Note: the PDK is modified. The flow below ran on ASAP7 with modified .lib files, in which the cells' delays, pin capacitances and power were randomly rescaled. The results are therefore not those of the original ASAP7. The other PDK files (.lef, .gds, wire RC) are unchanged.

**src/rtl/cpu_sequencer.sv**
```systemverilog
// Phase-based control sequencer for the RV32-subset core.
// Optional single-step input enabled by defining SEQ_STEP_EN.
module cpu_sequencer #(
  parameter int PC_W     = 5,
  parameter int PC_LAST  = 8,
  parameter int MEM_WAIT = 1
) (
  input  logic            CLOCK_50,
  input  logic            reset_n,
  input  logic            run,
`ifdef SEQ_STEP_EN
  input  logic            step,
`endif
  input  logic [6:0]      opcode,
  output logic [PC_W-1:0] pc,
  output logic [2:0]      state,
  output logic            ir_load,
  output logic            alu_src_imm,
  output logic            imm_s_type,
  output logic            reg_wrenable,
  output logic            mem_wrenable,
  output logic            mem_to_reg,
  output logic            busy,
  output logic            halted,
  output logic            illegal,
  output logic [15:0]     retired
);

  typedef enum logic [2:0] {
    S_IDLE   = 3'd0,
    S_FETCH  = 3'd1,
    S_DECODE = 3'd2,
    S_EXEC   = 3'd3,
    S_MEM    = 3'd4,
    S_WB     = 3'd5,
    S_HALT   = 3'd6
  } state_t;

  typedef enum logic [1:0] {
    C_R = 2'd0,
    C_I = 2'd1,
    C_S = 2'd2,
    C_L = 2'd3
  } cls_t;

  localparam logic [6:0] OP_R = 7'b0110011;
  localparam logic [6:0] OP_I = 7'b0010011;
  localparam logic [6:0] OP_S = 7'b0100011;
  localparam logic [6:0] OP_L = 7'b0000011;

  localparam int WW = (MEM_WAIT > 1) ? $clog2(MEM_WAIT) : 1;
  localparam logic [WW-1:0] WAIT_LAST = WW'(MEM_WAIT - 1);
  localparam logic [PC_W-1:0] PC_STOP = PC_W'(PC_LAST);

  state_t          state_q, state_d;
  cls_t            cls_q, cls_d, dec_cls;
  logic [PC_W-1:0] pc_q, pc_d;
  logic [15:0]     ret_q, ret_d;
  logic [WW-1:0]   wait_q, wait_d;
  logic            ill_q, ill_d;
  logic            dec_ok;
  logic            retire;
  logic            step_go;

`ifdef SEQ_STEP_EN
  logic step_q;

  always_ff @(posedge CLOCK_50 or negedge reset_n) begin
    if (!reset_n) step_q <= 1'b0;
    else          step_q <= step;
  end

  assign step_go = step & ~step_q;
`else
  assign step_go = 1'b0;
`endif

  always_comb begin
    dec_cls = C_R;
    dec_ok  = 1'b1;
    unique case (1'b1)
      (opcode == OP_R): dec_cls = C_R;
      (opcode == OP_I): dec_cls = C_I;
      (opcode == OP_S): dec_cls = C_S;
      (opcode == OP_L): dec_cls = C_L;
      default:          dec_ok  = 1'b0;
    endcase
  end

  always_comb begin
    state_d = state_q;
    cls_d   = cls_q;
    pc_d    = pc_q;
    ret_d   = ret_q;
    wait_d  = wait_q;
    ill_d   = ill_q;
    retire  = 1'b0;
    case (state_q)
      S_IDLE:   if (run || step_go) state_d = S_FETCH;
      S_FETCH:  state_d = S_DECODE;
      S_DECODE: begin
        if (!dec_ok) begin
          state_d = S_HALT;
          ill_d   = 1'b1;
        end else begin
          cls_d   = dec_cls;
          state_d = S_EXEC;
        end
      end
      S_EXEC: begin
        wait_d  = '0;
        state_d = (cls_q == C_S || cls_q == C_L) ? S_MEM : S_WB;
      end
      S_MEM: begin
        if (cls_q == C_L) begin
          if (wait_q == WAIT_LAST) state_d = S_WB;
          else                     wait_d  = wait_q + 1'b1;
        end else begin
          retire = 1'b1;
        end
      end
      S_WB:     retire = 1'b1;
      S_HALT:   state_d = S_HALT;
      default:  state_d = S_IDLE;
    endcase
    // pc stops at PC_LAST, so it never wraps
    if (retire) begin
      pc_d  = pc_q + 1'b1;
      ret_d = ret_q + 1'b1;
      if (pc_d == PC_STOP) state_d = S_HALT;
      else if (run)        state_d = S_FETCH;
      else                 state_d = S_IDLE;
    end
  end

  always_ff @(posedge CLOCK_50 or negedge reset_n) begin
    if (!reset_n) begin
      state_q <= S_IDLE;
      cls_q   <= C_R;
      pc_q    <= '0;
      ret_q   <= '0;
      wait_q  <= '0;
      ill_q   <= 1'b0;
    end else begin
      state_q <= state_d;
      cls_q   <= cls_d;
      pc_q    <= pc_d;
      ret_q   <= ret_d;
      wait_q  <= wait_d;
      ill_q   <= ill_d;
    end
  end

  logic in_xmw;

  assign in_xmw = (state_q == S_EXEC) || (state_q == S_MEM) ||
                  (state_q == S_WB);

  assign pc           = pc_q;
  assign state        = state_q;
  assign retired      = ret_q;
  assign illegal      = ill_q;
  assign ir_load      = (state_q == S_FETCH);
  assign reg_wrenable = (state_q == S_WB);
  assign mem_wrenable = (state_q == S_MEM) && (cls_q == C_S);
  assign mem_to_reg   = ((state_q == S_MEM) || (state_q == S_WB)) &&
                        (cls_q == C_L);
  assign alu_src_imm  = in_xmw && (cls_q != C_R);
  assign imm_s_type   = in_xmw && (cls_q == C_S);
  assign busy         = (state_q == S_FETCH) || (state_q == S_DECODE) ||
                        in_xmw;
  assign halted       = (state_q == S_HALT);

endmodule

```
**config.mk**
```make
export PLATFORM = asap7
export DESIGN_NAME = cpu_sequencer
export DESIGN_NICKNAME = d
export VERILOG_FILES = /design/src/rtl/cpu_sequencer.sv
export SDC_FILE = /design/constraint.sdc
export NUM_CORES = 1
export LEC_CHECK = 0
export BC_NLDM_LIB_FILES = /design/modified/asap7sc7p5t_AO_RVT_FF_nldm_211120.lib /design/modified/asap7sc7p5t_INVBUF_RVT_FF_nldm_220122.lib /design/modified/asap7sc7p5t_OA_RVT_FF_nldm_211120.lib /design/modified/asap7sc7p5t_SIMPLE_RVT_FF_nldm_211120.lib /design/modified/asap7sc7p5t_SEQ_RVT_FF_nldm_220123.lib
export BUFFER_PORTS_ARGS = -buffer_cell BUFx4_ASAP7_75t_R
export CELL_PAD_IN_SITES_DETAIL_PLACEMENT = 2
export CELL_PAD_IN_SITES_GLOBAL_PLACEMENT = 2
export CORE_MARGIN = 1
export CORE_UTILIZATION = 30
export CORNER = BC
export CTS_CLUSTER_DIAMETER = 50
export CTS_CLUSTER_SIZE = 8
export DETAILED_ROUTE_END_ITERATION = 6
export PLACE_DENSITY_LB_ADDON = 0.1
export SKIP_LAST_GASP = 1
export SYNTH_ARGS = -nofsm -noshare
export SYNTH_HDL_FRONTEND = slang
export SYNTH_SLANG_ARGS = --single-unit
```
**constraint.sdc**
```tcl
# times in ps, capacitances in fF
create_clock -name CLOCK_50 -period 130 [get_ports CLOCK_50]
set_input_delay 19.5 -clock CLOCK_50 [delete_from_list [all_inputs] [get_ports CLOCK_50]]
set_output_delay 19.5 -clock CLOCK_50 [all_outputs]
set_load 3 [all_outputs]
```
**asap7_excerpts/config.mk**
```make
# Excerpt of asap7/config.mk
# The design's config.mk overrides what is set with ?=.
export DONT_USE_CELLS          = *x1p*_ASAP7* *xp*_ASAP7*
export DONT_USE_CELLS          += SDF* ICG*
export MIN_ROUTING_LAYER       ?= M2
export MIN_CLK_ROUTING_LAYER   ?= M4
export MAX_ROUTING_LAYER       ?= M7
```
**asap7_excerpts/tech.lef**
```lef
# Excerpt of asap7/lef/asap7_tech_1x_201209.lef
LAYER M2
  TYPE ROUTING ;
  DIRECTION HORIZONTAL ;
  WIDTH 0.018 ;
  PITCH 0.045 0.036 ;
END M2
LAYER M3
  TYPE ROUTING ;
  DIRECTION VERTICAL ;
  PITCH 0.036 ;
  WIDTH 0.018 ;
END M3
LAYER M4
  TYPE ROUTING ;
  DIRECTION HORIZONTAL ;
  PITCH 0.048 ;
  WIDTH 0.024 ;
END M4
LAYER M5
  TYPE ROUTING ;
  DIRECTION VERTICAL ;
  PITCH 0.048 ;
  WIDTH 0.024 ;
END M5
LAYER M6
  TYPE ROUTING ;
  DIRECTION HORIZONTAL ;
  PITCH 0.064 ;
  WIDTH 0.032 ;
END M6
LAYER M7
  TYPE ROUTING ;
  DIRECTION VERTICAL ;
  PITCH 0.064 ;
  WIDTH 0.032 ;
  TYPE ROUTING ;
  DIRECTION VERTICAL ;
END M7
# Excerpt of asap7/lef/asap7sc7p5t_28_R_1x_220121a.lef
SITE asap7sc7p5t
  CLASS CORE ;
  SIZE 0.054 BY 0.270 ;
END asap7sc7p5t
```
**asap7_excerpts/setRC.tcl**
```tcl
# Excerpt of asap7/setRC.tcl
# Resistance in kohm and capacitance in fF, per um of wire. Final timing uses extracted values instead.
set_layer_rc -layer M2 -resistance 4.62311E-02 -capacitance 1.84542E-01
set_layer_rc -layer M3 -resistance 3.63251E-02 -capacitance 1.53955E-01
set_layer_rc -layer M4 -resistance 2.03083E-02 -capacitance 1.89434E-01
set_layer_rc -layer M5 -resistance 1.93005E-02 -capacitance 1.71593E-01
set_layer_rc -layer M6 -resistance 1.18619E-02 -capacitance 1.76146E-01
set_layer_rc -layer M7 -resistance 1.25311E-02 -capacitance 1.47030E-01
set_wire_rc -signal -resistance 3.23151E-02 -capacitance 1.73323E-01
set_wire_rc -clock -resistance 5.13971E-02 -capacitance 1.44549E-01
```
**asap7_excerpts/modified/cells.lib**
```liberty
/* modified .lib: these are not the original PDK's values */
/* An excerpt, not the whole library; the values are the modified ones that the flow read. Cells:
   for some kinds of gate, the type with the most total area after synthesis of run 1. Some cells of
   the worst setup path after synthesis of run 1 are included. Some of that path's arcs have their
   delay table, with only the index points near the path's slews and loads. The other tables are
   samples, cut to their first index points. Units and nominal conditions, the same in each file,
   are given once. Everything else is left out. */
/* /design/modified/asap7sc7p5t_AO_RVT_FF_nldm_211120.lib (modified) */
library (asap7sc7p5t_AO_RVT_FF_nldm_211120) {
  delay_model : table_lookup;
  capacitive_load_unit (1,ff);
  leakage_power_unit : "1pW";
  time_unit : "1ps";
  voltage_unit : "1V";
  nom_voltage : 0.77;
  lu_table_template (delay_template_7x7_x1) {
    variable_1 : input_net_transition;
    variable_2 : total_output_net_capacitance;
  }
  cell (AO21x1_ASAP7_75t_R) {
    area : 0.08748;
    leakage_power () {
      value : 74.6337;
    }
    pin (Y) {
      direction : output;
      function : "(A1 * A2) + (B)";
      timing () {
        related_pin : "A1";
        timing_sense : positive_unate;
        timing_type : combinational;
        cell_rise (delay_template_7x7_x1) {
          index_1 ("5, 10");
          index_2 ("0.72, 1.44, 2.88");
          values ( \
            "7.26024, 8.5996, 10.9986", \
            "7.7772, 9.11875, 11.5146" \
          );
        }
      }
    }
    pin (A1) {
      direction : input;
      capacitance : 0.601408;
    }
    pin (A2) {
      direction : input;
      capacitance : 0.615148;
    }
    pin (B) {
      direction : input;
      capacitance : 0.615429;
    }
  }
}
/* /design/modified/asap7sc7p5t_INVBUF_RVT_FF_nldm_220122.lib (modified) */
library (asap7sc7p5t_INVBUF_RVT_FF_nldm_211120) {
  lu_table_template (delay_template_7x7_x1) {
    variable_1 : input_net_transition;
    variable_2 : total_output_net_capacitance;
  }
  power_lut_template (power_template_7x7_x1) {
    variable_1 : input_transition_time;
    variable_2 : total_output_net_capacitance;
  }
  cell (BUFx2_ASAP7_75t_R) {
    area : 0.0729;
    leakage_power () {
      value : 60.0152;
    }
    pin (Y) {
      direction : output;
      function : "A";
      timing () {
        related_pin : "A";
        timing_sense : positive_unate;
        timing_type : combinational;
        cell_rise (delay_template_7x7_x1) {
          index_1 ("5, 10");
          index_2 ("1.44, 2.88, 5.76");
          values ( \
            "11.9347, 14.0856, 17.8996", \
            "13.3688, 15.5142, 19.3305" \
          );
        }
      }
    }
    pin (A) {
      direction : input;
      capacitance : 0.640517;
    }
  }
  cell (INVx1_ASAP7_75t_R) {
    area : 0.04374;
    leakage_power () {
      value : 23.8098;
    }
    pin (Y) {
      direction : output;
      function : "!A";
      timing () {
        related_pin : "A";
        timing_sense : negative_unate;
        timing_type : combinational;
        cell_rise (delay_template_7x7_x1) {
          index_1 ("5, 10");
          index_2 ("0.72, 1.44");
          values ( \
            "3.55216, 4.90282", \
            "4.56302, 6.05296" \
          );
        }
      }
      internal_power () {
        related_pin : "A";
        rise_power (power_template_7x7_x1) {
          index_1 ("5, 10, 20");
          index_2 ("0.72, 1.44");
          values ( \
            "0.199826, 0.205802", \
            "0.192398, 0.195995", \
            "0.194993, 0.196398" \
          );
        }
      }
    }
    pin (A) {
      direction : input;
      capacitance : 0.977714;
    }
  }
}
/* /design/modified/asap7sc7p5t_OA_RVT_FF_nldm_211120.lib (modified) */
library (asap7sc7p5t_OA_RVT_FF_nldm_211120) {
  lu_table_template (delay_template_7x7_x1) {
    variable_1 : input_net_transition;
    variable_2 : total_output_net_capacitance;
  }
  cell (OAI21x1_ASAP7_75t_R) {
    area : 0.11664;
    leakage_power () {
      value : 69.5967;
    }
    pin (Y) {
      direction : output;
      function : "(!A1 * !A2) + (!B)";
      timing () {
        related_pin : "A1";
        timing_sense : negative_unate;
        timing_type : combinational;
        cell_rise (delay_template_7x7_x1) {
          index_1 ("5, 10, 20");
          index_2 ("0.72, 1.44, 2.88");
          values ( \
            "6.78545, 8.49064, 11.7898", \
            "8.12527, 9.80371, 13.113", \
            "10.3613, 12.4373, 15.9822" \
          );
        }
      }
    }
    pin (A1) {
      direction : input;
      capacitance : 1.33835;
    }
    pin (A2) {
      direction : input;
      capacitance : 1.16523;
    }
    pin (B) {
      direction : input;
      capacitance : 1.4892;
    }
  }
}
/* /design/modified/asap7sc7p5t_SIMPLE_RVT_FF_nldm_211120.lib (modified) */
library (asap7sc7p5t_SIMPLE_RVT_FF_nldm_250407) {
  lu_table_template (delay_template_7x7) {
    variable_1 : input_net_transition;
    variable_2 : total_output_net_capacitance;
  }
  power_lut_template (power_template_7x7) {
    variable_1 : input_transition_time;
    variable_2 : total_output_net_capacitance;
  }
  cell (AND2x2_ASAP7_75t_R) {
    area : 0.08748;
    cell_leakage_power : 56.6615;
    leakage_power () {
      value : 56.6615;
    }
    pin (Y) {
      direction : output;
      function : "(A * B)";
      timing () {
        related_pin : "A";
        timing_sense : positive_unate;
        timing_type : combinational;
        cell_rise (delay_template_7x7) {
          index_1 ("5, 10, 20");
          index_2 ("1.44, 2.88");
          values ( \
            "8.20949, 9.6152", \
            "8.75745, 10.1618", \
            "9.73538, 11.1472" \
          );
        }
      }
    }
    pin (A) {
      direction : input;
      capacitance : 0.746496;
    }
    pin (B) {
      direction : input;
      capacitance : 0.761655;
    }
  }
  cell (NAND2x1_ASAP7_75t_R) {
    area : 0.08748;
    cell_leakage_power : 56.9578;
    leakage_power () {
      value : 56.9578;
    }
    pin (Y) {
      direction : output;
      function : "(!A) + (!B)";
      timing () {
        related_pin : "A";
        timing_sense : negative_unate;
        timing_type : combinational;
        cell_rise (delay_template_7x7) {
          index_1 ("5, 10");
          index_2 ("0.72, 1.44, 2.88");
          values ( \
            "4.34277, 5.46403, 7.64361", \
            "5.26063, 6.38859, 8.58301" \
          );
        }
      }
    }
    pin (A) {
      direction : input;
      capacitance : 1.39188;
    }
    pin (B) {
      direction : input;
      capacitance : 1.39391;
    }
  }
  cell (NOR2x1_ASAP7_75t_R) {
    area : 0.08748;
    cell_leakage_power : 48.6253;
    leakage_power () {
      value : 48.6253;
    }
    pin (Y) {
      direction : output;
      function : "(!A * !B)";
      timing () {
        related_pin : "A";
        timing_sense : negative_unate;
        timing_type : combinational;
        cell_rise (delay_template_7x7) {
          index_1 ("5, 10, 20");
          index_2 ("0.72, 1.44, 2.88");
          values ( \
            "3.91273, 5.00209, 7.13275", \
            "4.61554, 5.73967, 7.88099", \
            "5.52098, 6.86126, 9.24061" \
          );
        }
      }
    }
    pin (A) {
      direction : input;
      capacitance : 1.34001;
    }
    pin (B) {
      direction : input;
      capacitance : 1.35815;
    }
  }
  cell (OR3x1_ASAP7_75t_R) {
    area : 0.08748;
    cell_leakage_power : 37.8595;
    leakage_power () {
      value : 37.8595;
    }
    pin (Y) {
      direction : output;
      function : "(A) + (B) + (C)";
      timing () {
        related_pin : "C";
        timing_sense : positive_unate;
        timing_type : combinational;
        cell_fall (delay_template_7x7) {
          index_1 ("10, 20");
          index_2 ("0.72, 1.44");
          values ( \
            "14.4427, 16.239", \
            "15.6346, 17.4227" \
          );
        }
      }
    }
    pin (A) {
      direction : input;
      capacitance : 0.719065;
    }
    pin (B) {
      direction : input;
      capacitance : 0.674506;
    }
    pin (C) {
      direction : input;
      capacitance : 0.710895;
    }
  }
  cell (OR4x1_ASAP7_75t_R) {
    area : 0.10206;
    pin (Y) {
      direction : output;
      function : "(A) + (B) + (C) + (D)";
      timing () {
        related_pin : "B";
        timing_sense : positive_unate;
        timing_type : combinational;
        cell_fall (delay_template_7x7) {
          index_1 ("10, 20, 40");
          index_2 ("1.44, 2.88, 5.76");
          values ( \
            "19.2929, 22.5836, 28.1276", \
            "20.7861, 24.0784, 29.628", \
            "23.5592, 26.9013, 32.526" \
          );
        }
      }
    }
    pin (A) {
      direction : input;
      capacitance : 0.722623;
    }
    pin (B) {
      direction : input;
      capacitance : 0.67501;
    }
    pin (C) {
      direction : input;
      capacitance : 0.673567;
    }
    pin (D) {
      direction : input;
      capacitance : 0.693487;
    }
  }
  cell (OR4x2_ASAP7_75t_R) {
    area : 0.11664;
    pin (Y) {
      direction : output;
      function : "(A) + (B) + (C) + (D)";
      timing () {
        related_pin : "D";
        timing_sense : positive_unate;
        timing_type : combinational;
        cell_fall (delay_template_7x7) {
          index_1 ("5, 10");
          index_2 ("2.88, 5.76");
          values ( \
            "24.4181, 28.0893", \
            "24.9824, 28.6506" \
          );
        }
      }
    }
    pin (A) {
      direction : input;
      capacitance : 0.722648;
    }
    pin (B) {
      direction : input;
      capacitance : 0.675367;
    }
    pin (C) {
      direction : input;
      capacitance : 0.672851;
    }
    pin (D) {
      direction : input;
      capacitance : 0.692687;
    }
  }
  cell (OR5x1_ASAP7_75t_R) {
    area : 0.11664;
    pin (Y) {
      direction : output;
      function : "(A) + (B) + (C) + (D) + (E)";
      timing () {
        related_pin : "D";
        timing_sense : positive_unate;
        timing_type : combinational;
        cell_fall (delay_template_7x7) {
          index_1 ("10, 20");
          index_2 ("1.44, 2.88");
          values ( \
            "24.5878, 28.1884", \
            "25.745, 29.3436" \
          );
        }
      }
    }
    pin (A) {
      direction : input;
      capacitance : 0.624074;
    }
    pin (B) {
      direction : input;
      capacitance : 0.574726;
    }
    pin (C) {
      direction : input;
      capacitance : 0.572521;
    }
    pin (D) {
      direction : input;
      capacitance : 0.572968;
    }
    pin (E) {
      direction : input;
      capacitance : 0.617814;
    }
  }
  cell (TIEHIx1_ASAP7_75t_R) {
    area : 0.04374;
    cell_leakage_power : 0.458368;
    leakage_power () {
      value : 0.458368;
    }
    pin (H) {
      direction : output;
      function : "1";
    }
  }
  cell (XNOR2x1_ASAP7_75t_R) {
    area : 0.17496;
    pin (Y) {
      direction : output;
      function : "(A * B) + (!A * !B)";
      timing () {
        related_pin : "B";
        timing_sense : non_unate;
        timing_type : combinational;
        cell_rise (delay_template_7x7) {
          index_1 ("10, 20, 40");
          index_2 ("0.72, 1.44, 2.88");
          values ( \
            "6.95799, 8.5008, 11.5143", \
            "8.38616, 10.1871, 13.4256", \
            "10.5177, 12.675, 16.4494" \
          );
        }
      }
    }
    pin (A) {
      direction : input;
      capacitance : 1.58035;
    }
    pin (B) {
      direction : input;
      capacitance : 1.59729;
    }
  }
  cell (XNOR2x2_ASAP7_75t_R) {
    area : 0.16038;
    cell_leakage_power : 135.841;
    leakage_power () {
      value : 135.841;
    }
    pin (Y) {
      direction : output;
      function : "(A * B) + (!A * !B)";
      internal_power () {
        related_pin : "B";
        rise_power (power_template_7x7) {
          index_1 ("5, 10");
          index_2 ("1.44, 2.88, 5.76");
          values ( \
            "1.78095, 1.80906, 1.83291", \
            "1.76394, 1.79036, 1.81567" \
          );
        }
      }
    }
    pin (A) {
      direction : input;
      capacitance : 1.01731;
    }
    pin (B) {
      direction : input;
      capacitance : 0.95348;
    }
  }
}
/* /design/modified/asap7sc7p5t_SEQ_RVT_FF_nldm_220123.lib (modified) */
library (asap7sc7p5t_SEQ_RVT_FF_nldm_220123) {
  lu_table_template (delay_template_7x7) {
    variable_1 : input_net_transition;
    variable_2 : total_output_net_capacitance;
  }
  power_lut_template (passive_power_template_7x1) {
    variable_1 : input_transition_time;
  }
  cell (DFFASRHQNx1_ASAP7_75t_R) {
    area : 0.37908;
    leakage_power () {
      value : 129.656;
    }
    pin (QN) {
      direction : output;
      function : "IQN";
      timing () {
        related_pin : "CLK";
        timing_sense : non_unate;
        timing_type : rising_edge;
        cell_fall (delay_template_7x7) {
          index_1 ("5, 10, 20");
          index_2 ("1.44, 2.88, 5.76");
          values ( \
            "23.0512, 26.6513, 32.1422", \
            "23.9274, 27.5279, 33.0172", \
            "25.5211, 29.1265, 34.6161" \
          );
        }
      }
    }
    pin (CLK) {
      direction : input;
      capacitance : 0.513215;
      internal_power () {
        when : "(!D * !RESETN * !SETN * !QN)";
        rise_power (passive_power_template_7x1) {
          index_1 ("5, 10");
          values ( \
            "0.491715, 0.4846" \
          );
        }
      }
    }
    pin (D) {
      direction : input;
      capacitance : 0.635898;
    }
    pin (RESETN) {
      direction : input;
      capacitance : 0.818967;
    }
    pin (SETN) {
      direction : input;
      capacitance : 1.18775;
    }
    ff (IQN,IQNN) {
      clear : "!SETN";
      clocked_on : "CLK";
      next_state : "!D";
      preset : "!RESETN";
    }
  }
}
```
(results with the modified .lib)
# --- Word level (Yosys, flattened, before mapping) ---
# Cells that the tools add are included.
classes:
  n_mul: 0
  n_addsub: 3
  n_lt_le_gt_ge: 0
  n_reduce_logical: 18
  div_mod_pow: 0
  n_eq_ne: 18
  n_mux: 16
  shifts: 0
  bitwise: 1
ops:
  columns: ["operator", "n"]
  rows:
  - ["3-bit one-hot mux with 7 select lines", 1]
  - ["3-bit two-way mux", 6]
  - ["16-bit by 1-bit adder with 16-bit output (second input constant)", 1]
  - ["7-bit by 6-bit == test with 1-bit output (second input constant)", 2]
  - ["3-bit == test (second input constant)", 3]
  - ["3-bit inequality test (second input constant)", 3]
  - ["7-bit by 2-bit == test with 1-bit output (second input constant)", 1]
  - ["7-bit by 5-bit == test with 1-bit output (second input constant)", 1]
  - ["3-bit by 2-bit == test with 1-bit output (second input constant)", 2]
  - ["1-bit logical OR", 6]
  - ["1-bit two-way mux", 6]
  - ["2-bit one-hot mux with 3 select lines", 1]
  - ["2-bit AND reduction", 3]
  - ["5-bit by 1-bit adder with 5-bit output (second input constant)", 1]
  - ["5-bit by 4-bit == test with 1-bit output (second input constant)", 1]
  - ["2-bit == test (second input constant)", 2]
  - ["1-bit logical AND", 4]
  - ["1-bit one-hot mux with 2 select lines", 2]
  - ["4-bit AND reduction", 1]
  - ["2-bit nonzero test", 2]
  - ["4-bit OR reduction", 1]
  - ["3-bit by 1-bit == test with 1-bit output (second input constant)", 1]
  - ["3-bit logical NOT", 1]
  - ["2-bit by 1-bit inequality test with 1-bit output (second input constant)", 1]
  - ["other kinds (3)", 3]
word_totals:
  mem_bits_ro: 0
  mem_bits_rw: 0
  in_bits: 10
  n_memories: 0
  latchBits: 0
  output_inout_bits: 33
  reg_bits: 28

# --- Logic depth before layout (Yosys ltp) ---
# Gate-level depths: netlist of run 1.
depth:
  word_depth: 6
  depth_mapped: 7

# --- Least setup slack after synthesis of run 1 ---
# Ideal clock, no wire load.
synth_timing:
  kind: "register -> register"
  startpoint: "register ret_q[4] (netlist: retired[4])"
  endpoint: "register ret_q[15] (netlist: retired[15])"
  setup_ps: 8.6
  t_required_ps: 121.4
  setup_slack_ps: -6.1
  period_less_slack_ps: 136.1
  arrival_time_ps: 127.6
  path_stages_with_launch: 6
  path_cell_list: "DFFASRHQNx1 -> OR4x1 -> OR3x1 -> OR4x2 -> OR5x1 -> XNOR2x1"
synth_between:
  elab_chain_cells: 1
synth_rtl:
  columns: ["item", "line", "text"]
  rows:
  - ["start: declaration", "58", "logic [15:0] ret_q, ret_d;"]
  - ["start signal: assignment", "148", "ret_q <= ret_d;"]
  - ["16-bit by 1-bit adder with 16-bit output", "129", "ret_d = ret_q + 1'b1;"]
# Every way passes these cells.
# A chain may end at the register's enable or synchronous reset.

# --- Worst setup path after layout of run 1 ---
layout_timing:
  startpoint: "register state_q[2] (netlist: state[2])"
  endpoint: "output halted"
layout_between:
  elab_chain_cells: 1
layout_rtl:
  columns: ["item", "line", "text"]
  rows:
  - ["start: declaration", "55", "state_t state_q, state_d;"]
  - ["start signal: assignment", "145", "state_q <= state_d;"]
  - ["3-bit == test", "172", "assign halted = (state_q == S_HALT);"]
  - ["end: declaration", "24", "output logic halted,"]
# Every way passes these cells.

# --- Use of the excerpt's cells after synthesis of run 1 ---
synth_cell_usage:
  columns: ["lib_cell", "n", "total_area_um2"]
  rows:
  - ["DFFASRHQNx1", 27, 10.235]
  - ["XNOR2x2", 11, 1.764]
  - ["INVx1", 27, 1.181]
  - ["XNOR2x1", 5, 0.875]
  - ["OR3x1", 9, 0.787]
  - ["AND2x2", 8, 0.700]
  - ["OAI21x1", 6, 0.700]
  - ["NAND2x1", 4, 0.350]
  - ["OR4x2", 3, 0.350]
  - ["OR4x1", 3, 0.306]
  - ["AO21x1", 3, 0.262]
  - ["NOR2x1", 3, 0.262]
  - ["OR5x1", 2, 0.233]
  - ["BUFx2", 3, 0.219]
  - ["TIEHIx1", 1, 0.044]
  - ["types not in the excerpt (12)", 25, 2.654]
  - ["total", 140, 20.922]

# --- Slew, load and delay along the worst setup path after synthesis of run 1 ---
# Ideal clock, no wire load.
synth_path_start:
  kind: "register -> register"
  launch_clock_arrival_ps: 0.0
synth_arcs:
  columns: ["lib_cell", "arc", "edges", "in_slew_ps", "output_load_fF", "cell_delay_ps"]
  rows:
  - ["DFFASRHQNx1", "CLK -> QN", "rise -> fall", 0.0, 4.49, 28.8]
  - ["OR4x1", "B -> Y", "fall -> fall", 19.6, 2.71, 23.6]
  - ["OR3x1", "C -> Y", "fall -> fall", 13.9, 0.69, 14.8]
  - ["OR4x2", "D -> Y", "fall -> fall", 6.0, 5.35, 27.7]
  - ["OR5x1", "D -> Y", "fall -> fall", 15.6, 1.60, 25.6]
  - ["XNOR2x1", "B -> Y", "fall -> rise", 11.3, 0.64, 7.0]
synth_path_end:
  arrival_time_ps: 127.6
  t_required_ps: 121.4
  setup_slack_ps: -6.1

(results with the modified .lib)
==> flow_summary.json, run 1 <==
{
  "post_route_cells_drive_above_1_share_pct": 47.92,
  "root_buffer": "BUFx2",
  "grt_first_pass_wirelength_microns": 756,
  "critPathMostFrequentCell": "BUFx6f",
  "chipWidth_microns": 10.35,
  "area.growth.synth_to_final_pct": 52.62,
  "synth_compound_area_share_pct": 8.990,
  "dpl_worst_slack_ps": -1.472,
  "critical-path-max-stage-delay_ps": 29,
  "drtPass1Iterations": 2,
  "fin_skew_ps": 3.524,
  "final_setup_slack_of_the_worst_path_ps": -12.61,
  "final_min_period_over_clock_period_pct": 109.7,
  "timing.final.hold_violations": 0,
  "synth_seq_cells": 27,
  "r2r_setup_slack_ps": -3,
  "numPortBuffers": 42,
  "worstPathMaxFanout": 6,
  "timing.max_slew.rel_slack_pct": 83.06,
  "fmax_ghz": 7.012,
  "grt-ovfl-total": 0,
  "clkSlewWorstSetupHoldPaths_ps": 33,
  "clk-insertion-delay-late_ps": 36,
  "grtUsageTotal_pct": 5.359,
  "finalNetCount": 251,
  "total_switching_power_mw": 0.6933,
  "placementRows": 30,
  "synthAdderAreaFrac_pct": 0,
  "main_combinational_cell_family_by_area_after_synthesis": "simple AND/OR/NAND/NOR gates",
  "setup_viol": 15,
  "detail_route.vias_per_cell": 5.130,
  "detail_route.wirelength_microns": 462,
  "maximum_level_of_the_cts_h_tree": 1,
  "chipHeight_microns": 10.35,
  "rsz0062_at_grt": "yes",
  "timing.critical_path.arrival_ps": 123,
  "place_congestion": 0.5405,
  "max_cap_viol_count": 0,
  "cts.sink_count": 27,
  "crit_path_start_kind": "flip-flop",
  "synthCells": 140,
  "post-route-drc-count": 0,
  "tritoncts": "done",
  "cell_internal_power_mw": 1.395,
  "initial_utilization_pct": 31.06,
  "ys.warnings.count": 1,
  "maxSlewViolCount": 0,
  "p_leak_nw": 13.41,
  "end_kind": "output port",
  "tritoncts.num_buffers": 3,
  "combinational_group_share_of_total_power_pct": 62.0,
  "fill_cells": 450,
  "initialDrtViolationCount": 25,
  "required_ps": 111,
  "seq_power_share_pct": 31.1,
  "detailroute.via_count": 1539,
  "synth_simple_gate_area_share_pct": 21.32,
  "area_of_the_mapped_netlist_sq_um": 20.92,
  "violations_in_the_final_reports": "setup timing",
  "grt_start_max_net_pins": 28,
  "critical-path-slowest-cell": "DFFASRHQNx1",
  "power_switching_share_pct": 33.19,
  "critPathKind": "flip-flop to output port",
  "detailed_place_hpwl_microns": 350.1,
  "clock_power_share_pct": 7.0,
  "via_count_of_the_first_global_routing_pass": 1624,
  "diodes": 0,
  "setup_total_negative_slack_ps": -110.6,
  "utilization_pct": 47.40,
  "power.ir.vdd_worst_uv": 10030,
  "tightestPinTransition_ps": 54.22,
  "max-clock-path-buffers": 2,
  "synth-seq-area-share_pct": 48.92,
  "core_area_sq_um": 67.36,
  "worst_hold_path_type": "input port to asynchronous set/reset pin",
  "ioPinCount": 43,
  "drt-wirelength-per-cell_microns": 1.540,
  "critical_path.cell_chain": "BUFx6f > INVx3 > BUFx6f > AND3x1 > BUFx6f",
  "floorplan.die_area_sq_um": 107.1,
  "syn-mean-instance-area_sq_um": 0.1494,
  "ant_nets": 0,
  "run_status": "complete, but fails checks",
  "synth_cell_type_count": 27,
  "yosys.area_share.xor_xnor_pct": 12.61,
  "power.density_cell_area_nw_per_um2": 65410,
  "timing.final.crit_period_ps": 142.6
}
==> what timing repair did <==
action                                  in CTS  in global routing
endpoints found under the setup margin      13                 20
endpoints found under the hold margin       27                  2
setup buffers                               12                  6
hold buffers                                 1                  2
gates resized for setup                     30                  8
pin swaps                                    5                  5
==> power groups by stage <==
stage          Combinational (mW)  Clock [mW]  Sequential, mW
6_report                     1.29       0.145           0.649
5_1_grt                      1.34       0.159           0.656
4_1_cts                      1.26       0.153           0.646
3_5_place_dp                 1.05           0           0.655
3_3_place_gp                 1.04           0           0.653
2_1_floorplan               0.687           0           0.659
==> placed cells by master (no fill, tap or decap), types with 4 or more instances in the layout <==
| cell | count |
|---|---|
| XNOR2x2 | 11 |
| TIEHIx1 | 27 |
| AND3x1 | 6 |
| OAI21x1 | 6 |
| DFFASRHQNx1 | 27 |
| AND2x2 | 6 |
| XNOR2x1 | 5 |
| OR2x2 | 4 |
| OR3x1 | 8 |
| BUFx3 | 21 |
| NAND2x1 | 4 |
| INVx1 | 24 |
| BUFx2 | 6 |
| BUFx4 | 32 |
| BUFx6f | 18 |
==> metal layers <==
metal / track usage, % / wire [microns] / part of all wire [%] / vias to the layer above
M1: - / - / - / 611
M2: 10.88 / 183 / 40 / 851
M3: 11.08 / 228 / 49 / 56
M4: 2.603 / 32 / 6.9 / 21
M5: 1.547 / 17 / 3.7 / 0
M6: 0 / 0 / 0 / 0
M7: 0 / 0 / 0 / -
==> logic make-up after synthesis <==
| family | count (synthesis) |
|---|---|
| AO/OA/AOI/OAI | 16 |
| AND/OR/NAND/NOR | 47 |
| buffers and inverters | 33 |
| other | 1 |
| XOR/XNOR | 16 |
| flip-flops | 27 |
==> worst paths after layout <==
kind                            start           to  depth (start not counted)
max                          state[2]       halted                          5
min                           reset_n  retired[12]                          2
max reg2reg                retired[3]  retired[11]                          5
min reg2reg                   illegal      illegal                          1
max in group asynchronous     reset_n      illegal                          2
min in group CLOCK_50       opcode[1]      illegal                          3
==> Yosys cell counts (all sizes together) <==
cell type | count | area, sq um
AND4 | 3 | 0.3062
XNOR2 | 16 | 2.639
OR4 | 6 | 0.6561
OA21 | 3 | 0.3062
NOR3 | 1 | 0.1604
OAI21 | 6 | 0.6998
OR5 | 2 | 0.2333
BUF | 5 | 0.4228
DFFASRHQN | 27 | 10.24
TIEHI | 1 | 0.04374
AO221 | 1 | 0.1458
NOR2 | 3 | 0.2624
AO211 | 1 | 0.2333
AO21 | 3 | 0.2624
NAND2 | 4 | 0.3499
INV | 28 | 1.239
OR2 | 4 | 0.3499
AND2 | 8 | 0.6998
OR3 | 10 | 0.9185
AOI21 | 2 | 0.2333
AND3 | 6 | 0.5249
==> sequential cells by signal (all words and copies together) (netlist names) <==
signal and cells:
retired 16, pc 5, state 3, cls_q 2, illegal 1
==> final cells by class <==
| class | count | area (sq um) | share of cell area [%] |
|---|---|---|---|
| Sequential cell | 27 | 10.24 | 32.05 |
| Clock inverter | 1 | 0.07290 | 0.2283 |
| Clock buffer | 3 | 0.2187 | 0.6849 |
| Tap cell | 60 | 1.750 | 5.479 |
| Tie cell | 27 | 1.181 | 3.699 |
| Inverter | 28 | 1.298 | 4.064 |
| Timing Repair Buffer | 75 | 8.063 | 25.25 |
| Multi-Input combinational cell | 79 | 9.113 | 28.54 |
==> worst max-delay path: cells and delay by family (launching register included) <==
family                 cells  cell delay [ps]
flip-flops                 1               29
AND/OR/NAND/NOR            1               11
buffers and inverters      4               44
==> metrics by stage <==
stage,hold slack [ps],cell area (sq um),std cells,total power [mW]
after floorplan,9.865,22.13,166,1.347
after global placement,23.37,28.81,276,1.696
after detailed placement,23.32,28.81,276,1.703
after CTS,0.1245,31.10,293,2.056
after global routing,6.344,31.93,300,2.156
final,7.124,31.93,300,2.089
Note: power is estimated with default switching activity, not from simulation.
==> run 2: changes to the inputs <==
Settings changed: BUFFER_PORTS_ARGS -buffer_cell BUFx4_ASAP7_75t_R to default, DONT_BUFFER_PORTS from default to 1, PLACE_DENSITY from default to 0.66, PLACE_DENSITY_LB_ADDON 0.1 to default.
(results with the modified .lib)
==> flow_summary.json, run 2 (synthesis gave the netlist of run 1 again) <==
{
  "run_status": "complete, but fails checks",
  "violations_in_the_final_reports": "setup timing",
  "fill_cells": 392,
  "seq_power_share_pct": 35.7,
  "final_setup_slack_of_the_worst_path_ps": -6.856,
  "chipWidth_microns": 10.35,
  "placedInstanceArea_sq_um": 24.49,
  "cell_internal_power_mw": 1.139,
  "detail_route.vias_per_cell": 5.463,
  "m2_length_microns": 156,
  "grt-ovfl-total": 0,
  "timing.critical_path.arrival_ps": 117,
  "max_cap_viol_count": 0,
  "initial_utilization_pct": 31.06,
  "total_switching_power_mw": 0.6642,
  "maximum_level_of_the_cts_h_tree": 1,
  "timing.max_slew.rel_slack_pct": 74.21,
  "worst_hold_path_type": "input port to asynchronous set/reset pin",
  "numPortBuffers": 0,
  "clk-insertion-delay-late_ps": 37,
  "cts.sink_count": 27,
  "initialDrtViolationCount": 23,
  "detailed_place_hpwl_microns": 335.8,
  "grt_start_max_net_pins": 28,
  "detail_route.wirelength_microns": 446,
  "diodes": 0,
  "crit_path_start_kind": "flip-flop",
  "root_buffer": "BUFx2",
  "tritoncts": "done",
  "combinational_group_share_of_total_power_pct": 55.7,
  "maxSlewViolCount": 0,
  "end_kind": "output port",
  "critPathKind": "flip-flop to output port",
  "post_route_cells_drive_above_1_share_pct": 38.07,
  "drtPass1Iterations": 2,
  "m3_length_microns": 225,
  "placedCellCount": 233,
  "floorplan.die_area_sq_um": 107.1,
  "p_leak_nw": 10.20,
  "routed-wl-m4_microns": 47,
  "largest_reg_flops": 16,
  "drt-wirelength-per-cell_microns": 1.735,
  "power_switching_share_pct": 36.84,
  "setup_total_negative_slack_ps": -31.72,
  "finalNetCount": 208,
  "instances_no_fill": 257,
  "fin_skew_ps": 3.595,
  "power.ir.vdd_worst_uv": 10200,
  "post-route-drc-count": 0,
  "placementRows": 30,
  "fin_hold_ws_ps": 2.327,
  "area.growth.synth_to_final_pct": 30.66,
  "timing.final.crit_period_ps": 136.9,
  "power.density_cell_area_nw_per_um2": 65960,
  "report.power.total_mw": 1.803,
  "clock_power_share_pct": 8.6,
  "detailroute.via_count": 1404,
  "tightestPinTransition_ps": 82.53,
  "worstPathMaxFanout": 5,
  "final_area_sq_um": 27.34,
  "final_min_period_over_clock_period_pct": 105.3,
  "clkSlewWorstSetupHoldPaths_ps": 36,
  "required_ps": 111,
  "ant_nets": 0,
  "place_congestion": 0.5072,
  "max-clock-path-buffers": 2,
  "fmax_ghz": 7.307,
  "dpl_worst_slack_ps": 0.3739,
  "core_area_sq_um": 67.36,
  "timing.final.hold_violations": 0,
  "grt_first_pass_wirelength_microns": 730,
  "layout_common_cells": "DFFASRHQNx1 (27), TIEHIx1 (27), INVx1 (25), BUFx3 (16), BUFx2 (12)",
  "chipHeight_microns": 10.35,
  "tritoncts.num_buffers": 3,
  "utilization_pct": 40.58,
  "rsz0062_at_grt": "yes",
  "ioPinCount": 43,
  "via_count_of_the_first_global_routing_pass": 1473,
  "setup_viol": 9,
  "grtUsageTotal_pct": 5.193
}
==> run 2: routing by layer <==
layer	vias to the layer above	part of all wire, %	GRT usage [%]
M2	776	35	10.21
M5	0	3.6	1.315
M7	-	0	0
M3	81	50	11.10
M4	21	11	2.566
M1	526	-	-
M6	0	0	0
==> run 2: critical path, cell delays in order, from the launching register on <==
cell and delay (ps):
DFFASRHQNx1 30, BUFx6f 15, INVx3 6, BUFx6f 13, AND3x4 12
==> run 2: power by group through the flow <==
stage               clock (mW)  combinational [mW]  sequential (mW)
finish                   0.155                1.00            0.644
global route             0.164                1.04            0.651
CTS                      0.160               0.981            0.645
detailed placement           0               0.810            0.654
global placement             0               0.802            0.651
floorplan                    0               0.687            0.659
==> run 2: path summary, 6_finish.rpt <==
| kind | from | to | slack, ps | cells past startpoint |
|---|---|---|---|---|
| setup / recovery | state[2] | reg_wrenable | -7 | 4 |
| hold / removal | reset_n | retired[14] | 2 | 1 |
| setup reg to reg | retired[4] | retired[11] | -2 | 5 |
| hold reg to reg | illegal | illegal | 24 | 1 |
| max in group asynchronous | reset_n | cls_q[1] | 112 | 1 |
| min in group CLOCK_50 | run | state[0] | 3 | 3 |
==> run 2: final cells by class <==
cell class | count | area, sq um | area share [%]
multi-input combinational | 79 | 9.477 | 34.67
tap | 60 | 1.750 | 6.400
clock inverter | 1 | 0.08748 | 0.3200
sequential | 27 | 10.24 | 37.44
inverter | 28 | 1.312 | 4.800
clock buffer | 3 | 0.2187 | 0.8000
tie | 27 | 1.181 | 4.320
timing repair buffer | 32 | 3.076 | 11.25
==> run 2: timing repair <==
item	4_1_cts	5_1_grt
pin swaps	6	7
hold buffers	9	0
endpoints found under the hold margin	32	0
resized for setup	19	4
setup buffers	8	3
setup endpoints to repair	14	16
